$ cat src/rtl/node_traffic_gen.sv
// Per-node mesh traffic source: Bernoulli injection from a 16-bit Galois LFSR,
// random in-mesh destinations, and a warm-up / measure / drain phase sequence.
package node_traffic_gen_pkg;
    typedef struct packed {
        logic [3:0] x_source;
        logic [3:0] y_source;
        logic [3:0] x_dest;
        logic [3:0] y_dest;
    } packet_t;

    typedef enum logic [2:0] {
        PH_IDLE    = 3'd0,
        PH_WARMUP  = 3'd1,
        PH_MEASURE = 3'd2,
        PH_DRAIN   = 3'd3,
        PH_DONE    = 3'd4
    } phase_e;
endpackage

module node_traffic_gen
    import node_traffic_gen_pkg::*;
#(
    parameter int          X_NODES         = 4,
    parameter int          Y_NODES         = 4,
    parameter int          X_LOC           = 0,
    parameter int          Y_LOC           = 0,
    parameter int          PACKET_RATE     = 100,
    parameter int          WARMUP_PACKETS  = 1000,
    parameter int          MEASURE_PACKETS = 5000,
    parameter int          DRAIN_PACKETS   = 3000,
    parameter logic [15:0] SEED            = 16'hACE1
) (
    input  logic        clk,
    input  logic        reset_n,
    input  logic        i_start,
    input  logic        i_en,
    output packet_t     o_data,
    output logic        o_data_val,
    output logic        o_measure,
    output logic [2:0]  o_phase,
    output logic        o_done,
    output logic [31:0] o_gen_count,
    output logic [31:0] o_sent_count
);

    localparam logic [10:0] THRESH = 11'((PACKET_RATE * 1024) / 100);

    logic [15:0] lfsr;
    phase_e      phase, phase_next, phase_after;
    logic [31:0] phase_cnt, phase_cnt_next, phase_target;
    logic        hit, active, xfer, load;
    logic [3:0]  x_dest, y_dest;
    packet_t     data_q;
    logic        val_q, measure_q;
    logic [31:0] gen_cnt, sent_cnt;

    // Skip any phase whose packet count is zero, starting the search at 'from'.
    function automatic phase_e first_active(input phase_e from);
        phase_e p;
        p = PH_DONE;
        if (DRAIN_PACKETS != 0 && from <= PH_DRAIN) p = PH_DRAIN;
        if (MEASURE_PACKETS != 0 && from <= PH_MEASURE) p = PH_MEASURE;
        if (WARMUP_PACKETS != 0 && from <= PH_WARMUP) p = PH_WARMUP;
        return p;
    endfunction

    assign hit    = {1'b0, lfsr[9:0]} < THRESH;
    assign x_dest = 4'(32'(lfsr[15:12]) % X_NODES);
    assign y_dest = 4'(32'(lfsr[13:10]) % Y_NODES);
    assign active = (phase == PH_WARMUP) || (phase == PH_MEASURE) || (phase == PH_DRAIN);

    // Handshake: a packet moves downstream on any cycle where o_data_val && i_en;
    // o_data/o_measure hold steady while o_data_val is high and i_en is low.
    assign xfer = val_q && i_en;
    assign load = active && hit && (!val_q || xfer);

    always_comb begin
        phase_next     = phase;
        phase_cnt_next = phase_cnt;
        phase_target   = '0;
        phase_after    = PH_DONE;
        case (phase)
            PH_IDLE: if (i_start) phase_next = first_active(PH_WARMUP);
            PH_WARMUP: begin
                phase_target = 32'(WARMUP_PACKETS);
                phase_after  = first_active(PH_MEASURE);
            end
            PH_MEASURE: begin
                phase_target = 32'(MEASURE_PACKETS);
                phase_after  = first_active(PH_DRAIN);
            end
            PH_DRAIN: begin
                phase_target = 32'(DRAIN_PACKETS);
                phase_after  = PH_DONE;
            end
            default: ;
        endcase
        if (load) begin
            if (phase_cnt + 32'd1 == phase_target) begin
                phase_next     = phase_after;
                phase_cnt_next = '0;
            end else begin
                phase_cnt_next = phase_cnt + 32'd1;
            end
        end
    end

    // The LFSR free-runs so the draw sequence depends only on cycles since reset.
    always_ff @(posedge clk) begin
        if (!reset_n) lfsr <= SEED;
        else          lfsr <= {1'b0, lfsr[15:1]} ^ (lfsr[0] ? 16'hB400 : 16'h0000);
    end

    always_ff @(posedge clk) begin
        if (!reset_n) begin
            phase     <= PH_IDLE;
            phase_cnt <= '0;
            data_q    <= '{x_source: 4'(X_LOC), y_source: 4'(Y_LOC), x_dest: 4'd0, y_dest: 4'd0};
            val_q     <= 1'b0;
            measure_q <= 1'b0;
            gen_cnt   <= '0;
            sent_cnt  <= '0;
        end else begin
            phase     <= phase_next;
            phase_cnt <= phase_cnt_next;
            if (load) begin
                data_q    <= '{x_source: 4'(X_LOC), y_source: 4'(Y_LOC), x_dest: x_dest, y_dest: y_dest};
                val_q     <= 1'b1;
                measure_q <= (phase == PH_MEASURE);
                gen_cnt   <= gen_cnt + 32'd1;
            end else if (xfer) begin
                val_q <= 1'b0;
            end
            if (xfer) sent_cnt <= sent_cnt + 32'd1;
        end
    end

    assign o_data       = data_q;
    assign o_data_val   = val_q;
    assign o_measure    = measure_q;
    assign o_phase      = phase;
    assign o_done       = (phase == PH_DONE) && !val_q;
    assign o_gen_count  = gen_cnt;
    assign o_sent_count = sent_cnt;

endmodule

$ cat config.mk
export PLATFORM = asap7
export DESIGN_NAME = node_traffic_gen
export DESIGN_NICKNAME = d
export VERILOG_FILES = /design/src/rtl/node_traffic_gen.sv
export SDC_FILE = /design/constraint.sdc
export NUM_CORES = 1
export LEC_CHECK = 0
export ABC_AREA = 1
export BUFFER_PORTS_ARGS = -buffer_cell BUFx4_ASAP7_75t_R
export CAP_MARGIN = 20
export CORE_MARGIN = 2
export CORE_UTILIZATION = 50
export CORNER = TC
export DETAILED_ROUTE_END_ITERATION = 7
export PLACE_DENSITY = 0.74
export SYNTH_ARGS = -nofsm -noshare
export SYNTH_HDL_FRONTEND = slang
export SYNTH_SLANG_ARGS = --single-unit
$ cat constraint.sdc
# times in ps, capacitances in fF
create_clock -name clk -period 490 [get_ports clk]
set_input_delay 98 -clock clk [delete_from_list [all_inputs] [get_ports clk]]
set_output_delay 98 -clock clk [all_outputs]
set_load 0.5 [all_outputs]
==> results of run 1 <==
## synth_stat cells (all sizes together)
library cell and number:
AND2 31, AND3 50, AND4 11, AND5 4, AO21 54, AOI21 60
AOI211 3, AOI22 4, AOI221 1, BUF 38, DFFHQN 121, INV 140
NAND2 156, NAND3 14, NOR2 138, NOR3 12, OA21 40, OA211 8
OAI21 35, OR2 4, OR3 18, OR4 5, OR5 2, TIELO 1
XNOR2 4, XOR2 10
## area by class of cell
cell class | instances | share of cell area, %
Inverter | 140 | 4.94
Sequential cell | 121 | 27.8
Multi-Input combinational cell | 664 | 53.0
Tie cell | 12 | 0.413
Clock buffer | 20 | 3.21
Timing Repair Buffer | 82 | 6.67
Clock inverter | 12 | 1.50
Tap cell | 108 | 2.48
## power groups by stage
stage | Clock (mW) | Combinational [mW] | Sequential (mW)
2_1_floorplan | 0 | 0.0630 | 0.323
5_1_grt | 0.349 | 0.0742 | 0.316
4_1_cts | 0.338 | 0.0705 | 0.316
6_report | 0.336 | 0.0702 | 0.315
3_5_place_dp | 0 | 0.0703 | 0.325
3_3_place_gp | 0 | 0.0700 | 0.325
## registers in the layout (all words and copies together) (netlist names)
register and flops:
o_data 4, phase_cnt 32, o_data_val 1, o_gen_count 32, o_measure 1, o_phase 3, lfsr 16, o_sent_count 32
## stage by stage
stage	cell area, sq um	instances	utilization (%)	hold WS, ps
after floorplan	112	975	-	45.7
after global placement	121	1127	55.9	45.9
after detailed placement	121	1127	55.9	46.4
after CTS	127	1159	58.7	43.8
after global routing	127	1159	58.7	42.6
final	127	1159	58.7	41.8
## routing by layer
metal  share of wire, %  vias up  GRT usage, %  wire length, um
M2                   40     4223          16.9              895
M1                    -     3225             -                -
M3                   49      306          15.1             1100
M7                    0        -             0                0
M6                    0        0             0                0
M4                  9.2       67          3.62              206
M5                  2.1        0          1.61               48
## logic make-up (layout without fill, tap and decap cells)
| kind of cell | Yosys count | after routing | share of synthesized area [%] |
|---|---|---|---|
| AOI/OAI and AO/OA | 205 | 205 | 19.8 |
| xor gates and xnor gates | 14 | 14 | 2.02 |
| buffers and inverters | 178 | 254 | 8.10 |
| DFF | 121 | 121 | 31.6 |
| other | 1 | 12 | 0.0391 |
| and+or+nand+nor | 445 | 445 | 38.5 |
## worst paths after layout
path / end / slack, ps
worst max-delay path: o_phase[1]$_SDFF_PN0_ / 59
worst min-delay path: lfsr[5]$_SDFF_PN1_ / 42
worst max register to register: o_phase[1]$_SDFF_PN0_ / 59
worst min register to register: lfsr[5]$_SDFF_PN1_ / 42
## layout by cell type (no fill, tap or decap), types with 18 or more instances in the layout
master | netlist | layout
NAND2x1_ASAP7_75t_R | 139 | 139
INVx1_ASAP7_75t_R | 132 | 130
NOR2x1_ASAP7_75t_R | 129 | 129
DFFHQNx1_ASAP7_75t_R | 121 | 121
BUFx4_ASAP7_75t_R | 0 | 78
AOI21x1_ASAP7_75t_R | 60 | 60
AO21x1_ASAP7_75t_R | 54 | 54
AND3x1_ASAP7_75t_R | 49 | 49
OA21x2_ASAP7_75t_R | 40 | 40
OAI21x1_ASAP7_75t_R | 35 | 35
AND2x2_ASAP7_75t_R | 29 | 29
OR3x1_ASAP7_75t_R | 18 | 18
==> results by stage, run 1 <==
Floorplan:
- The starting utilization of the core area is about half.
- The core region is 217 sq um.
- The floorplan has 54 rows.
- The floorplan die height is approximately 19 um.
- Measured along the x axis, the die boundary spans ~19 um.
- 90 I/O pins were placed.
- The floorplan die area is between 300 and 400 sq um.

Logic synthesis:
- The share of synthesized area occupied by flip-flops and latches is between 30% and 40%.
- The count of different cell masters after synthesis is 34.
- The area share of the largest cell type after synthesis is between 30% and 40%.
- The netlist area before placement is about 110 sq um.
- The synthesized instance count is just under 1k.
- Ranked by total cell area, the synthesized netlist is headed by DFFHQNx1_ASAP7_75t_R, NAND2x1_ASAP7_75t_R, NOR2x1_ASAP7_75t_R, AOI21x1_ASAP7_75t_R, INVx1_ASAP7_75t_R.
- DFFHQNx1_ASAP7_75t_R takes more of the synthesized area than any other cell.
- For this run, the number of Yosys warnings is 1.
- The synthesized flop and latch total is around 120.
- Dividing the synthesized area by the synthesized cell count gives around 0.12 sq um.

Worst hold path:
- The class of the most critical hold timing path is reg -> reg.
- In this run the most critical hold path is launched from lfsr[6]$_SDFF_PN1_.
- The hold-critical path depth is 1.

GRT:
- Entering global routing, the biggest net connects 61 pins.
- The first global-routing pass estimated 3620 um of wire.
- In the global route stage, overall resource usage came out at ~7.6%.
- The via count of the first global-routing pass came to ~7.3k.
- After global routing the overflow that remains totals 0.

Power and ir drop:
- The net switching component of the power is between 0.2 and 0.25 mW.
- In this run the static leakage power is about 120 nW.
- The share of power burned in registers is between 40% and 50%.
- The ratio of total power to cell area is around 5700 nW/um^2.
- The part of the power in the clock network is a little under half.
- After layout, the design draws a total of between 0.7 and 0.8 mW.
- Across the VDD grid, the largest voltage drop is approximately 3 mV.
- Net switching is between 20 and 30% of the power.
- Per report_power, the combinational group accounts for 9.7% of the total.
- The internal portion of the total power is around 0.52 mW.

Routing:
- The count of routing violations after the opening detailed-route iteration is approximately 180.
- The mean routed wirelength per cell is a little under 2 um.
- The total wirelength of the detailed-routed design is between 2000 and 2500 um.
- Summing over every cut layer, the via total after detailed routing is 7821.
- In this run the remaining antenna-violating nets after routing total 0.
- The average via count per standard cell is between 6 and 7.
- The total DRC errors in the routed layout is 0.
- The number of iterations in the first detailed-routing pass is 4.

Setup path:
- The reg-to-reg critical path startpoint is phase_cnt[0]$_SDFFE_PN0P_.
- The category of the worst setup path capture point is a flip-flop.
- Walking the worst path, the cells encountered are NOR2x2 > NAND2x2 > NOR2x1 > NAND2x1 > XNOR2x2 > NAND2x1 > NOR2x1 > NAND2x1 > NOR2x1 > NAND2x2 > OAI21x1 > AOI21x1.
- The startpoint of the most critical setup path is phase_cnt[0]$_SDFFE_PN0P_.
- The arrival time reported for the critical path endpoint is between 400 and 500 ps.
- The largest delay contributor family on the critical path is simple AND/OR/NAND/NOR gates.
- The cell with the largest stage delay on the worst path is DFFHQNx1_ASAP7_75t_R.
- The path length in cells of the critical path is 12.
- In this run the worst path has a maximum fanout of 7.
- The buffering stage count on the worst path with inverters included is 0.
- For the worst setup path, the data required time is 555 ps.
- The critical path in this run is classified as reg -> reg.
- The largest single stage delay on the critical path is between 70 and 80 ps.
- The depth of the most critical reg-to-reg path is 12.
- STA classifies the critical path startpoint as a flip-flop.

Finish:
- The multi-input combinational cell area is between 60 and 70 sq um.
- The fraction of layout instances using a drive strength above 1 is around a quarter.
- The final net count is ~1.0k.
- The area growth from synthesis to layout is 13.7%.
- The number of fillers in the final layout is ~1.2k.
- 0 antenna diodes ended up in the layout.
- The sequential cell area is approximately 35 sq um.

Clocking:
- The source-to-sink clock delay at the later pin of the worst-skew pair is ~86 ps.
- Post-CTS timing repair inserted 0 buffers for setup.
- Clock-pin slew was measured on the worst setup and hold paths at about 16 ps.
- The count of hold-fix buffers inserted at cts is 0.
- TritonCTS created 17 clock buffers.
- TritonCTS built the clock tree.
- The number of buffers on the longest clock path is 2.
- Post-CTS repair changed the size of 0 cells.
- In this run the clock root is driven by a BUFx4_ASAP7_75t_R.
- The H-tree level count is 4.
- The number of clock sinks seen by CTS is ~120.

Place:
- The routability-driven placement congestion ratio is roughly 0.57.
- The HPWL after detailed placement is between 1500 and 2000 um.
- The number of port buffers is just under 80.
- At the placement stage, the worst setup path has a slack of approximately 65 ps.

Timing:
- The least setup slack across all paths after layout is 58.9 ps.
- Setup violations remaining at the end of the flow were counted as 0.
- The max-slew violation count came to 0.
- The final setup skew is 6.43 ps.
- The relative slew slack is a little under half.
- The timing-limited maximum frequency is between 2000 and 2500 MHz.
- Of the available clock period, the critical path in the final layout requires between 80% and 90%.
- The number of hold-slack violations in the final timing report is 0.
- At the pin with the least slew margin, the transition time is between 150 and 200 ps.
- The final critical-path required period is ~430 ps.
- Setup repair after global routing left no endpoint under its margin.
- In the final timing run, aggregate negative setup slack is 0 ps.

Flow run:
- Across the run, the number of max-cap violations was 0.

Status:
- The run finished with clean final reports.
(Power assumes the default switching activity.)
==> run 2: changes to the inputs <==
--- a/config.mk
+++ b/config.mk
@@ -5,14 +5,15 @@
 export SDC_FILE = /design/constraint.sdc
 export NUM_CORES = 1
 export LEC_CHECK = 0
-export ABC_AREA = 1
 export BUFFER_PORTS_ARGS = -buffer_cell BUFx4_ASAP7_75t_R
 export CAP_MARGIN = 20
 export CORE_MARGIN = 2
 export CORE_UTILIZATION = 50
 export CORNER = TC
 export DETAILED_ROUTE_END_ITERATION = 7
-export PLACE_DENSITY = 0.74
+export GPL_TIMING_DRIVEN = 0
+export PLACE_DENSITY = 0.75
+export RECOVER_POWER = 100
 export SYNTH_ARGS = -nofsm -noshare
 export SYNTH_HDL_FRONTEND = slang
 export SYNTH_SLANG_ARGS = --single-unit
==> results by stage, run 2 <==
Finish:
- The final net count is 807 (was 1042).
- The growth of design area from synthesis to finish was 20.7% (was 13.7%).
- Commonest non-fill, non-tap cells in the layout: DFFHQNx1_ASAP7_75t_R, INVx1_ASAP7_75t_R, BUFx4_ASAP7_75t_R, OR3x1_ASAP7_75t_R (was NAND2x1_ASAP7_75t_R, INVx1_ASAP7_75t_R, NOR2x1_ASAP7_75t_R, DFFHQNx1_ASAP7_75t_R, BUFx4_ASAP7_75t_R).
- The number of inserted diodes is 0 (unchanged).
- The final design instance area without fill is 106 sq um (was 127 sq um).
- The fraction of layout instances using a drive strength above 1 was 39.2% (was 23.5%).
- The most common cell after layout, fill and taps aside is DFFHQNx1_ASAP7_75t_R (was NAND2x1_ASAP7_75t_R).
- The post-route core utilization was 62.0% (was 58.7%).

Setup path:
- The required time at the endpoint of the critical path is 554 ps (was 555 ps).
- The largest incremental delay on the critical path came to 66 ps (was 75 ps).
- The critical setup path kind was reg -> reg (unchanged).
- The depth of the most critical reg-to-reg path is 12 (unchanged).
- The reg-to-reg critical path startpoint is phase_cnt[2]$_SDFFE_PN0P_ (was phase_cnt[0]$_SDFFE_PN0P_).
- The startpoint of the most critical setup path is phase_cnt[2]$_SDFFE_PN0P_ (was phase_cnt[0]$_SDFFE_PN0P_).
- The critical-path maximum fanout came to 10 (was 7).
- The category of the worst setup path capture point is a flip-flop (unchanged).
- The cell with the largest stage delay on the worst path is DFFHQNx1_ASAP7_75t_R (unchanged).
- The endpoint of the worst-slack reg-to-reg timing path is o_phase[2]$_SDFF_PN0_ (was o_phase[1]$_SDFF_PN0_).
- The type of element launching the critical path is a flip-flop (unchanged).
- The arrival time reported for the critical path endpoint is 545 ps (was 496 ps).
- Chain of cells forming the critical path: OR5x1 > BUFx3 > OR4x1 > BUFx6f > OR4x1 > XNOR2x2 > AND5x1 > AND4x1 > NAND2x1 > BUFx6f > OR3x1 > AOI21x1 (was NOR2x2 > NAND2x2 > NOR2x1 > NAND2x1 > XNOR2x2 > NAND2x1 > NOR2x1 > NAND2x1 > NOR2x1 > NAND2x2 > OAI21x1 > AOI21x1).
- The internal reg-to-reg setup slack is 9 ps (was 59 ps).
- The critical path capture point is o_phase[2]$_SDFF_PN0_ (was o_phase[1]$_SDFF_PN0_).

Timing:
- The number of failing setup endpoints in the final timing report came to 0 (unchanged).
- The max-slew violation count is 0 (unchanged).
- The timing-limited maximum frequency came to 2080 MHz (was 2320 MHz).
- The final cycle utilization of the critical path was 98.2% (was 88.0%).
- The relative slew slack is 69.5% (was 45.7%).
- The final critical-path required period came to 481 ps (was 431 ps).
- The final setup skew came to 5.27 ps (was 6.43 ps).
- The setup TNS is 0 ps (unchanged).
- The transition at the pin with the smallest max-transition slack is 97.7 ps (was 174 ps).
- The number of hold-slack violations in the final timing report is 0 (unchanged).

Floorplan:
- The number of rows in the core area is 48 (was 54).
- The floorplan die width is 17.2 um (was 19.0 um).
- The starting utilization of the core area is 51.3% (was 51.6%).
- The floorplan die area was 297 sq um (was 359 sq um).
- The I/O pin count is 90 (unchanged).
- The floorplan die height is 17.2 um (was 19.0 um).
- The core area came to 171 sq um (was 217 sq um).

Place:
- The HPWL after detailed placement is 1300 um (was 1730 um).
- The standard cell area after detailed placement is 98.9 sq um (was 121 sq um).
- The number of port buffers is 76 (was 77).
- The routability-driven placement congestion ratio came to 0.590 (was 0.567).

Clocking:
- The count of hold-fix buffers inserted at cts is 0 (unchanged).
- The number of clock sinks seen by CTS is 121 (unchanged).
- The CTS tree was done (unchanged).
- The number of CTS-inserted buffers is 17 (unchanged).
- The clock-pin slew reported for the worst setup and hold paths after clock tree synthesis is 14 ps (was 16 ps).
- The root buffer cell is BUFx4_ASAP7_75t_R (unchanged).
- The number of buffers on the longest clock path is 2 (unchanged).
- The source-to-sink clock delay at the later pin of the worst-skew pair came to 83 ps (was 86 ps).
- The H-tree level count is 4 (unchanged).

Status:
- Result of the run: completed (unchanged).

Routing:
- The total DRC errors in the routed layout is 0 (unchanged).
- The uppermost signal routing layer after detailed routing is M5 (unchanged).
- The number of iterations in the first detailed-routing pass was 4 (unchanged).
- The detailed-routed wire length on M4 is 127 um (was 206 um).
- The count of routing violations after the opening detailed-route iteration was 62 (was 178).
- The residual antenna-violating net count after detailed routing came to 0 (unchanged).
- The average via count per standard cell was 6.68 (was 6.75).
- The M2 wire length is 716 um (was 895 um).
- The routed wire length on M3 came to 857 um (was 1100 um).
- The mean routed wirelength per cell came to 1.92 um (was 1.94 um).
- The total wirelength of the detailed-routed design is 1740 um (was 2250 um).
- The number of vias in the routed layout is 6080 (was 7821).

Logic synthesis:
- The share of synthesized area occupied by flip-flops and latches is 40.2% (was 31.6%).
- The synthesized instance count came to 687 (was 964).
- The complex-gate fraction of the synthesized area was 9.43% (was 19.8%).
- The area share of the largest cell type after synthesis is 40.2% (was 31.6%).
- The netlist area before placement came to 87.7 sq um (was 112 sq um).
- The library cell occupying the most area in the post-synthesis netlist is DFFHQNx1_ASAP7_75t_R (unchanged).
- The cell with the most instances after synthesis is DFFHQNx1_ASAP7_75t_R (was NAND2x1_ASAP7_75t_R).
- The post-synthesis share of cell area spent on full adders, half adders and majority gates was 0% (unchanged).
- The simple logic cell fraction of the synthesized area was 31.9% (was 38.5%).
- The count of synthesis-stage warnings from yosys is 1 (unchanged).
- The fraction of synthesis flops using an asynchronous set or reset pin came to 0% (unchanged).
- Cell types with the largest area share after synthesis: DFFHQNx1_ASAP7_75t_R, XNOR2x2_ASAP7_75t_R, OR3x1_ASAP7_75t_R, AND2x2_ASAP7_75t_R, AND3x1_ASAP7_75t_R (was DFFHQNx1_ASAP7_75t_R, NAND2x1_ASAP7_75t_R, NOR2x1_ASAP7_75t_R, AOI21x1_ASAP7_75t_R, INVx1_ASAP7_75t_R).
- The post-synthesis xor/xnor area fraction is 10.3% (was 2.02%).
- The most instantiated flip-flop cell in the synthesis netlist is DFFHQNx1_ASAP7_75t_R (unchanged).
- The synthesized flop and latch total is 121 (unchanged).
- Leading cell types by count after synthesis: DFFHQNx1_ASAP7_75t_R, INVx1_ASAP7_75t_R, OR3x1_ASAP7_75t_R (was NAND2x1_ASAP7_75t_R, INVx1_ASAP7_75t_R, NOR2x1_ASAP7_75t_R).
- The dominant combinational cell family by area after synthesis is simple AND/OR/NAND/NOR gates (unchanged).
- The average cell area after synthesis came to 0.128 sq um (was 0.116 sq um).
- The count of different cell masters after synthesis is 34 (unchanged).

Power and ir drop:
- The net switching component of the power is 0.147 mW (was 0.201 mW).
- The share of power burned in registers is 43.0% (was 43.7%).
- The ratio of total power to cell area was 6770 nW/um^2 (was 5670 nW/um^2).
- The maximum vdd ir drop was 2.79 mV (was 2.93 mV).
- The leakage power is 113 nW (was 116 nW).
- The part of the power in the clock network came to 50.4% (was 46.5%).
- The combinational fraction of design power is 6.6% (was 9.7%).
- The overall power of the completed layout is 0.716 mW (was 0.721 mW).
- The switching part of the total came to 20.5% (was 27.8%).
- The internal power consumption is 0.569 mW (was 0.520 mW).

Worst hold path:
- The launch point of the worst hold path is lfsr[4]$_SDFF_PN0_ (was lfsr[6]$_SDFF_PN1_).
- The class of the most critical hold timing path is reg -> reg (unchanged).

GRT:
- The largest net degree at the start of global routing is 17 (was 61).
- The wire length of the first global-routing pass was 2790 um (was 3620 um).
- The total grt overflow is 0 (unchanged).
- The via count of the first global-routing pass is 5689 (was 7290).
- The total routing usage reported by global routing is 7.01% (was 7.64%).

Flow run:
- The number of max-capacitance violations reported is 0 (unchanged).
run 2: cell count changes after synthesis, sizes merged, moves of 41 or more:
cell,change
NOR2,-120
NAND2,-112
AOI21,-57
INV,-51
OR3,+44
AO21,-41
run 2: cell families (layout without fill, tap and decap cells):
group	after synthesis	after routing
AND/OR/NAND/NOR	304	304
buffers and inverters	132	248
flip-flops	121	121
AO/OA/AOI/OAI	73	73
XOR/XNOR	56	56
other	1	12
run 2: repair_timing:
item,CTS,global route
setup buffers,5,5
pin swaps,6,3
setup endpoints to repair,16,7
gates resized for setup,7,2
run 2: worst max-delay path, delay by kind of cell, from the launching register on:
family	cells	cell delay [ps]
flops	1	66
simple gates	7	270
compound gates	1	13
xor+xnor	1	35
buf+inv	3	77
run 2: power groups by stage:
stage | sequential (mW) | clock [mW] | combinational, mW
floorplan | 0.316 | 0 | 0.0349
global placement | 0.316 | 0 | 0.0446
detailed placement | 0.316 | 0 | 0.0449
CTS | 0.308 | 0.364 | 0.0458
global route | 0.308 | 0.373 | 0.0500
finish | 0.308 | 0.361 | 0.0474
run 2: area by class of cell:
class,count,area (sq um)
Tie cell,12,0.525
Clock buffer,28,5.74
Sequential cell,121,35.3
Inverter,89,4.01
Multi-Input combinational cell,433,45.3
Buffer,43,3.41
Fill cell,872,64.9
Tap cell,96,2.80
Clock inverter,2,0.146
Timing Repair Buffer,86,8.57
run 2: worst min path at each step:
stage	end	slack (ps)	depth (start not counted)
floorplan	lfsr[0]$_SDFF_PN1_	46	1
global placement	lfsr[6]$_SDFF_PN1_	47	1
detailed placement	lfsr[0]$_SDFF_PN1_	47	1
CTS	lfsr[3]$_SDFF_PN0_	46	1
global route	lfsr[3]$_SDFF_PN0_	46	1
finish	lfsr[3]$_SDFF_PN0_	46	1
run 2: layer usage:
layer  GRT usage, %  vias up
M1                -     2489
M2             15.9     3239
M3             14.1      293
M4             2.40       59
M5             1.49        0
M6                0        0
M7                0        -
run 2: per-stage QoR:
step / cells / hold WS (ps) / setup slack, ps
finish: 910 / 45.6 / 8.95
global route: 910 / 46.0 / -1.31
CTS: 905 / 46.0 / 1.51
detailed placement: 870 / 46.7 / -65.6
global placement: 870 / 46.7 / -62.8
floorplan: 698 / 45.7 / -7.17
==> run 3: changes to the inputs <==
--- a/config.mk
+++ b/config.mk
@@ -5,9 +5,10 @@
 export SDC_FILE = /design/constraint.sdc
 export NUM_CORES = 1
 export LEC_CHECK = 0
+export ABC_CLOCK_PERIOD_IN_PS = 490
 export BUFFER_PORTS_ARGS = -buffer_cell BUFx4_ASAP7_75t_R
 export CAP_MARGIN = 20
-export CORE_MARGIN = 2
+export CORE_MARGIN = 2.5
 export CORE_UTILIZATION = 50
 export CORNER = TC
 export DETAILED_ROUTE_END_ITERATION = 7
==> results by stage, run 3 (synthesized netlist as in run 2, its figures left out) <==
Status:
- Result of the run: completed (unchanged).

Finish:
- The growth of design area from synthesis to finish is 20.1% (was 20.7%).
- The multi-input combinational cell area is 45.3 sq um (unchanged).
- The final net count is 809 (was 807).
- Commonest non-fill, non-tap cells in the layout: DFFHQNx1_ASAP7_75t_R, INVx1_ASAP7_75t_R, BUFx4_ASAP7_75t_R, OR3x1_ASAP7_75t_R (unchanged).
- The sequential cell area is 35.3 sq um (unchanged).
- The number of inserted diodes came to 0 (unchanged).
- The fraction of layout instances using a drive strength above 1 is 39.4% (was 39.2%).
- The most common cell after layout, fill and taps aside is DFFHQNx1_ASAP7_75t_R (unchanged).
- The number of fillers in the final layout was 857 (was 872).

Routing:
- The M2 wire length was 703 um (was 716 um).
- The routed wire length on M3 is 847 um (was 857 um).
- The count of routing violations after the opening detailed-route iteration is 97 (was 62).
- The mean routed wirelength per cell came to 1.91 um (was 1.92 um).
- The number of vias in the routed layout is 6053 (was 6080).
- The average via count per standard cell came to 6.63 (was 6.68).
- The total wirelength of the detailed-routed design is 1740 um (about the same).
- The detailed-routed wire length on M4 is 124 um (was 127 um).
- The residual antenna-violating net count after detailed routing is 0 (unchanged).
- The total DRC errors in the routed layout is 0 (unchanged).
- The number of iterations in the first detailed-routing pass is 4 (unchanged).

Setup path:
- The largest incremental delay on the critical path is 72 ps (was 66 ps).
- The required time at the endpoint of the critical path is 567 ps (was 554 ps).
- The critical setup path kind is reg -> reg (unchanged).
- The path length in cells of the critical path came to 9 (was 12).
- The reg-to-reg critical path startpoint is o_data_val$_SDFFE_PN0P_ (was phase_cnt[2]$_SDFFE_PN0P_).
- The cell with the largest stage delay on the worst path was DFFHQNx2_ASAP7_75t_R (was DFFHQNx1_ASAP7_75t_R).
- The buffering stage count on the worst path with inverters included was 1 (was 3).
- The category of the worst setup path capture point is a flip-flop (unchanged).
- The endpoint of the worst-slack reg-to-reg timing path is o_sent_count[31]$_SDFFE_PN0P_ (was o_phase[2]$_SDFF_PN0_).
- Chain of cells forming the critical path: OR5x1 > OR5x1 > OR5x1 > OR4x1 > BUFx3 > OR3x2 > OR5x1 > XNOR2x1 > AND2x2 (was OR5x1 > BUFx3 > OR4x1 > BUFx6f > OR4x1 > XNOR2x2 > AND5x1 > AND4x1 > NAND2x1 > BUFx6f > OR3x1 > AOI21x1).
- The internal reg-to-reg setup slack is 3 ps (was 9 ps).
- The most numerous cell type found on the critical path is OR5x1_ASAP7_75t_R.
- The arrival time reported for the critical path endpoint is 564 ps (was 545 ps).
- The critical-path maximum fanout is 8 (was 10).
- The type of element launching the critical path is a flip-flop (unchanged).
- The depth of the most critical reg-to-reg path is 9 (was 12).
- The largest delay contributor family on the critical path is simple AND/OR/NAND/NOR gates (unchanged).

Clocking:
- The number of clock sinks seen by CTS is 121 (unchanged).
- The count of hold-fix buffers inserted at cts was 0 (unchanged).
- The source-to-sink clock delay at the later pin of the worst-skew pair was 85 ps (was 83 ps).
- The H-tree level count came to 4 (unchanged).
- The number of buffers on the longest clock path is 2 (unchanged).
- The root buffer cell is BUFx4_ASAP7_75t_R (unchanged).
- The CTS tree is done (unchanged).
- The number of CTS-inserted buffers came to 17 (unchanged).
- The clock-pin slew reported for the worst setup and hold paths after clock tree synthesis is 14 ps (about the same).

Timing:
- The max-slew violation count was 0 (unchanged).
- The final setup skew was 6.70 ps (was 5.27 ps).
- Setup repair after global routing could not meet its margin everywhere.
- The timing-limited maximum frequency is 2050 MHz (was 2080 MHz).
- The setup TNS is 0 ps (unchanged).
- The final critical-path required period is 487 ps (was 481 ps).
- The final cycle utilization of the critical path is 99.5% (was 98.2%).
- The relative slew slack came to 69.0% (was 69.5%).
- The number of failing setup endpoints in the final timing report is 0 (unchanged).
- The least setup slack across all paths after layout came to 2.68 ps (was 8.95 ps).
- The transition at the pin with the smallest max-transition slack is 99.1 ps (was 97.7 ps).
- The minimum hold slack was 45.2 ps (was 45.6 ps).
- The number of hold-slack violations in the final timing report is 0 (unchanged).

GRT:
- The total routing usage reported by global routing is 6.32% (was 7.01%).
- The via count of the first global-routing pass is 5719 (was 5689).
- The wire length of the first global-routing pass is 2790 um (about the same).
- The largest net degree at the start of global routing is 17 (unchanged).
- The total grt overflow was 0 (unchanged).

Place:
- The pre-CTS setup slack is -66.3 ps (was -65.6 ps).
- The routability-driven placement congestion ratio is 0.577 (was 0.590).
- The number of port buffers is 76 (unchanged).
- The HPWL after detailed placement is 1330 um (was 1300 um).

Power and ir drop:
- The leakage power is 113 nW (about the same).
- The maximum vdd ir drop came to 2.08 mV (was 2.79 mV).
- The ratio of total power to cell area came to 6320 nW/um^2 (was 6770 nW/um^2).

Floorplan:
- The floorplan die width is 18.2 um (was 17.2 um).
- The floorplan die height is 18.2 um (was 17.2 um).
- The number of rows in the core area came to 48 (unchanged).
- The I/O pin count is 90 (unchanged).
- The floorplan die area is 333 sq um (was 297 sq um).
- The starting utilization of the core area came to 51.3% (unchanged).
- The core area is 171 sq um (unchanged).

Flow run:
- The number of max-capacitance violations reported was 0 (unchanged).

Worst hold path:
- The launch point of the worst hold path is lfsr[15]$_SDFF_PN1_ (was lfsr[4]$_SDFF_PN0_).
- The end of the worst hold path is lfsr[14]$_SDFF_PN0_ (was lfsr[3]$_SDFF_PN0_).
- The class of the most critical hold timing path is reg -> reg (unchanged).
- The hold-critical path depth is 1 (unchanged).
-- run 3: changes by cell type in the layout (fill, tap and decap cells not counted), sizes merged --
cell	delta
BUF	+1
INV	+2
-- run 3: layer usage --
metal / GRT usage (%) / vias to the layer above / part of all wire, %
M7: 0 / - / 0
M3: 12.6 / 313 / 49
M4: 2.09 / 73 / 7.1
M5: 2.20 / 2 / 3.6
M2: 13.8 / 3170 / 40
M6: 0 / 0 / 0.11
M1: - / 2495 / -
-- run 3: worst max-delay path by stage --
stage,from,endpoint,slack (ps)
after global placement,i_en,o_sent_count[29]$_SDFFE_PN0P_,-63
final,o_data_val$_SDFFE_PN0P_,o_sent_count[31]$_SDFFE_PN0P_,3
after CTS,o_data_val$_SDFFE_PN0P_,o_sent_count[29]$_SDFFE_PN0P_,0.4
after floorplan,i_en,o_sent_count[29]$_SDFFE_PN0P_,-7
after detailed placement,i_en,o_sent_count[29]$_SDFFE_PN0P_,-66
after global routing,o_data_val$_SDFFE_PN0P_,o_sent_count[29]$_SDFFE_PN0P_,-9
-- run 3: area by class of cell --
class / count / area share [%]
multi-input cells: 433 / 43.1
clock buffers: 27 / 4.47
repair buffers: 88 / 8.42
inverters: 89 / 3.81
flip-flops and latches: 121 / 33.5
clock inverters: 4 / 0.305
well taps: 96 / 2.66
tie cells: 12 / 0.499
plain buffers: 43 / 3.24
-- run 3: repair_timing --
| action | CTS | global route |
|---|---|---|
| gates resized for setup | 5 | 4 |
| cloned | 0 | 0 |
| setup endpoints to repair | 16 | 17 |
| hold endpoints to repair | 0 | 0 |
| setup buffers | 3 | 9 |
| pin swaps | 3 | 14 |
-- run 3: metrics by stage --
stage / cell area [sq um] / util, % / cells / total power, mW
after floorplan: 88.4 / - / 698 / 0.351
after global placement: 98.9 / 57.9 / 870 / 0.361
after detailed placement: 98.9 / 57.9 / 870 / 0.361
after CTS: 104 / 61.1 / 904 / 0.668
after global routing: 105 / 61.6 / 913 / 0.680
final: 105 / 61.6 / 913 / 0.665
-- run 3: power by group --
group          internal [mW]  switching (mW)  total [mW]
registers              0.303         0.00510       0.308
clock network          0.194           0.118       0.312
logic                 0.0221          0.0238      0.0460
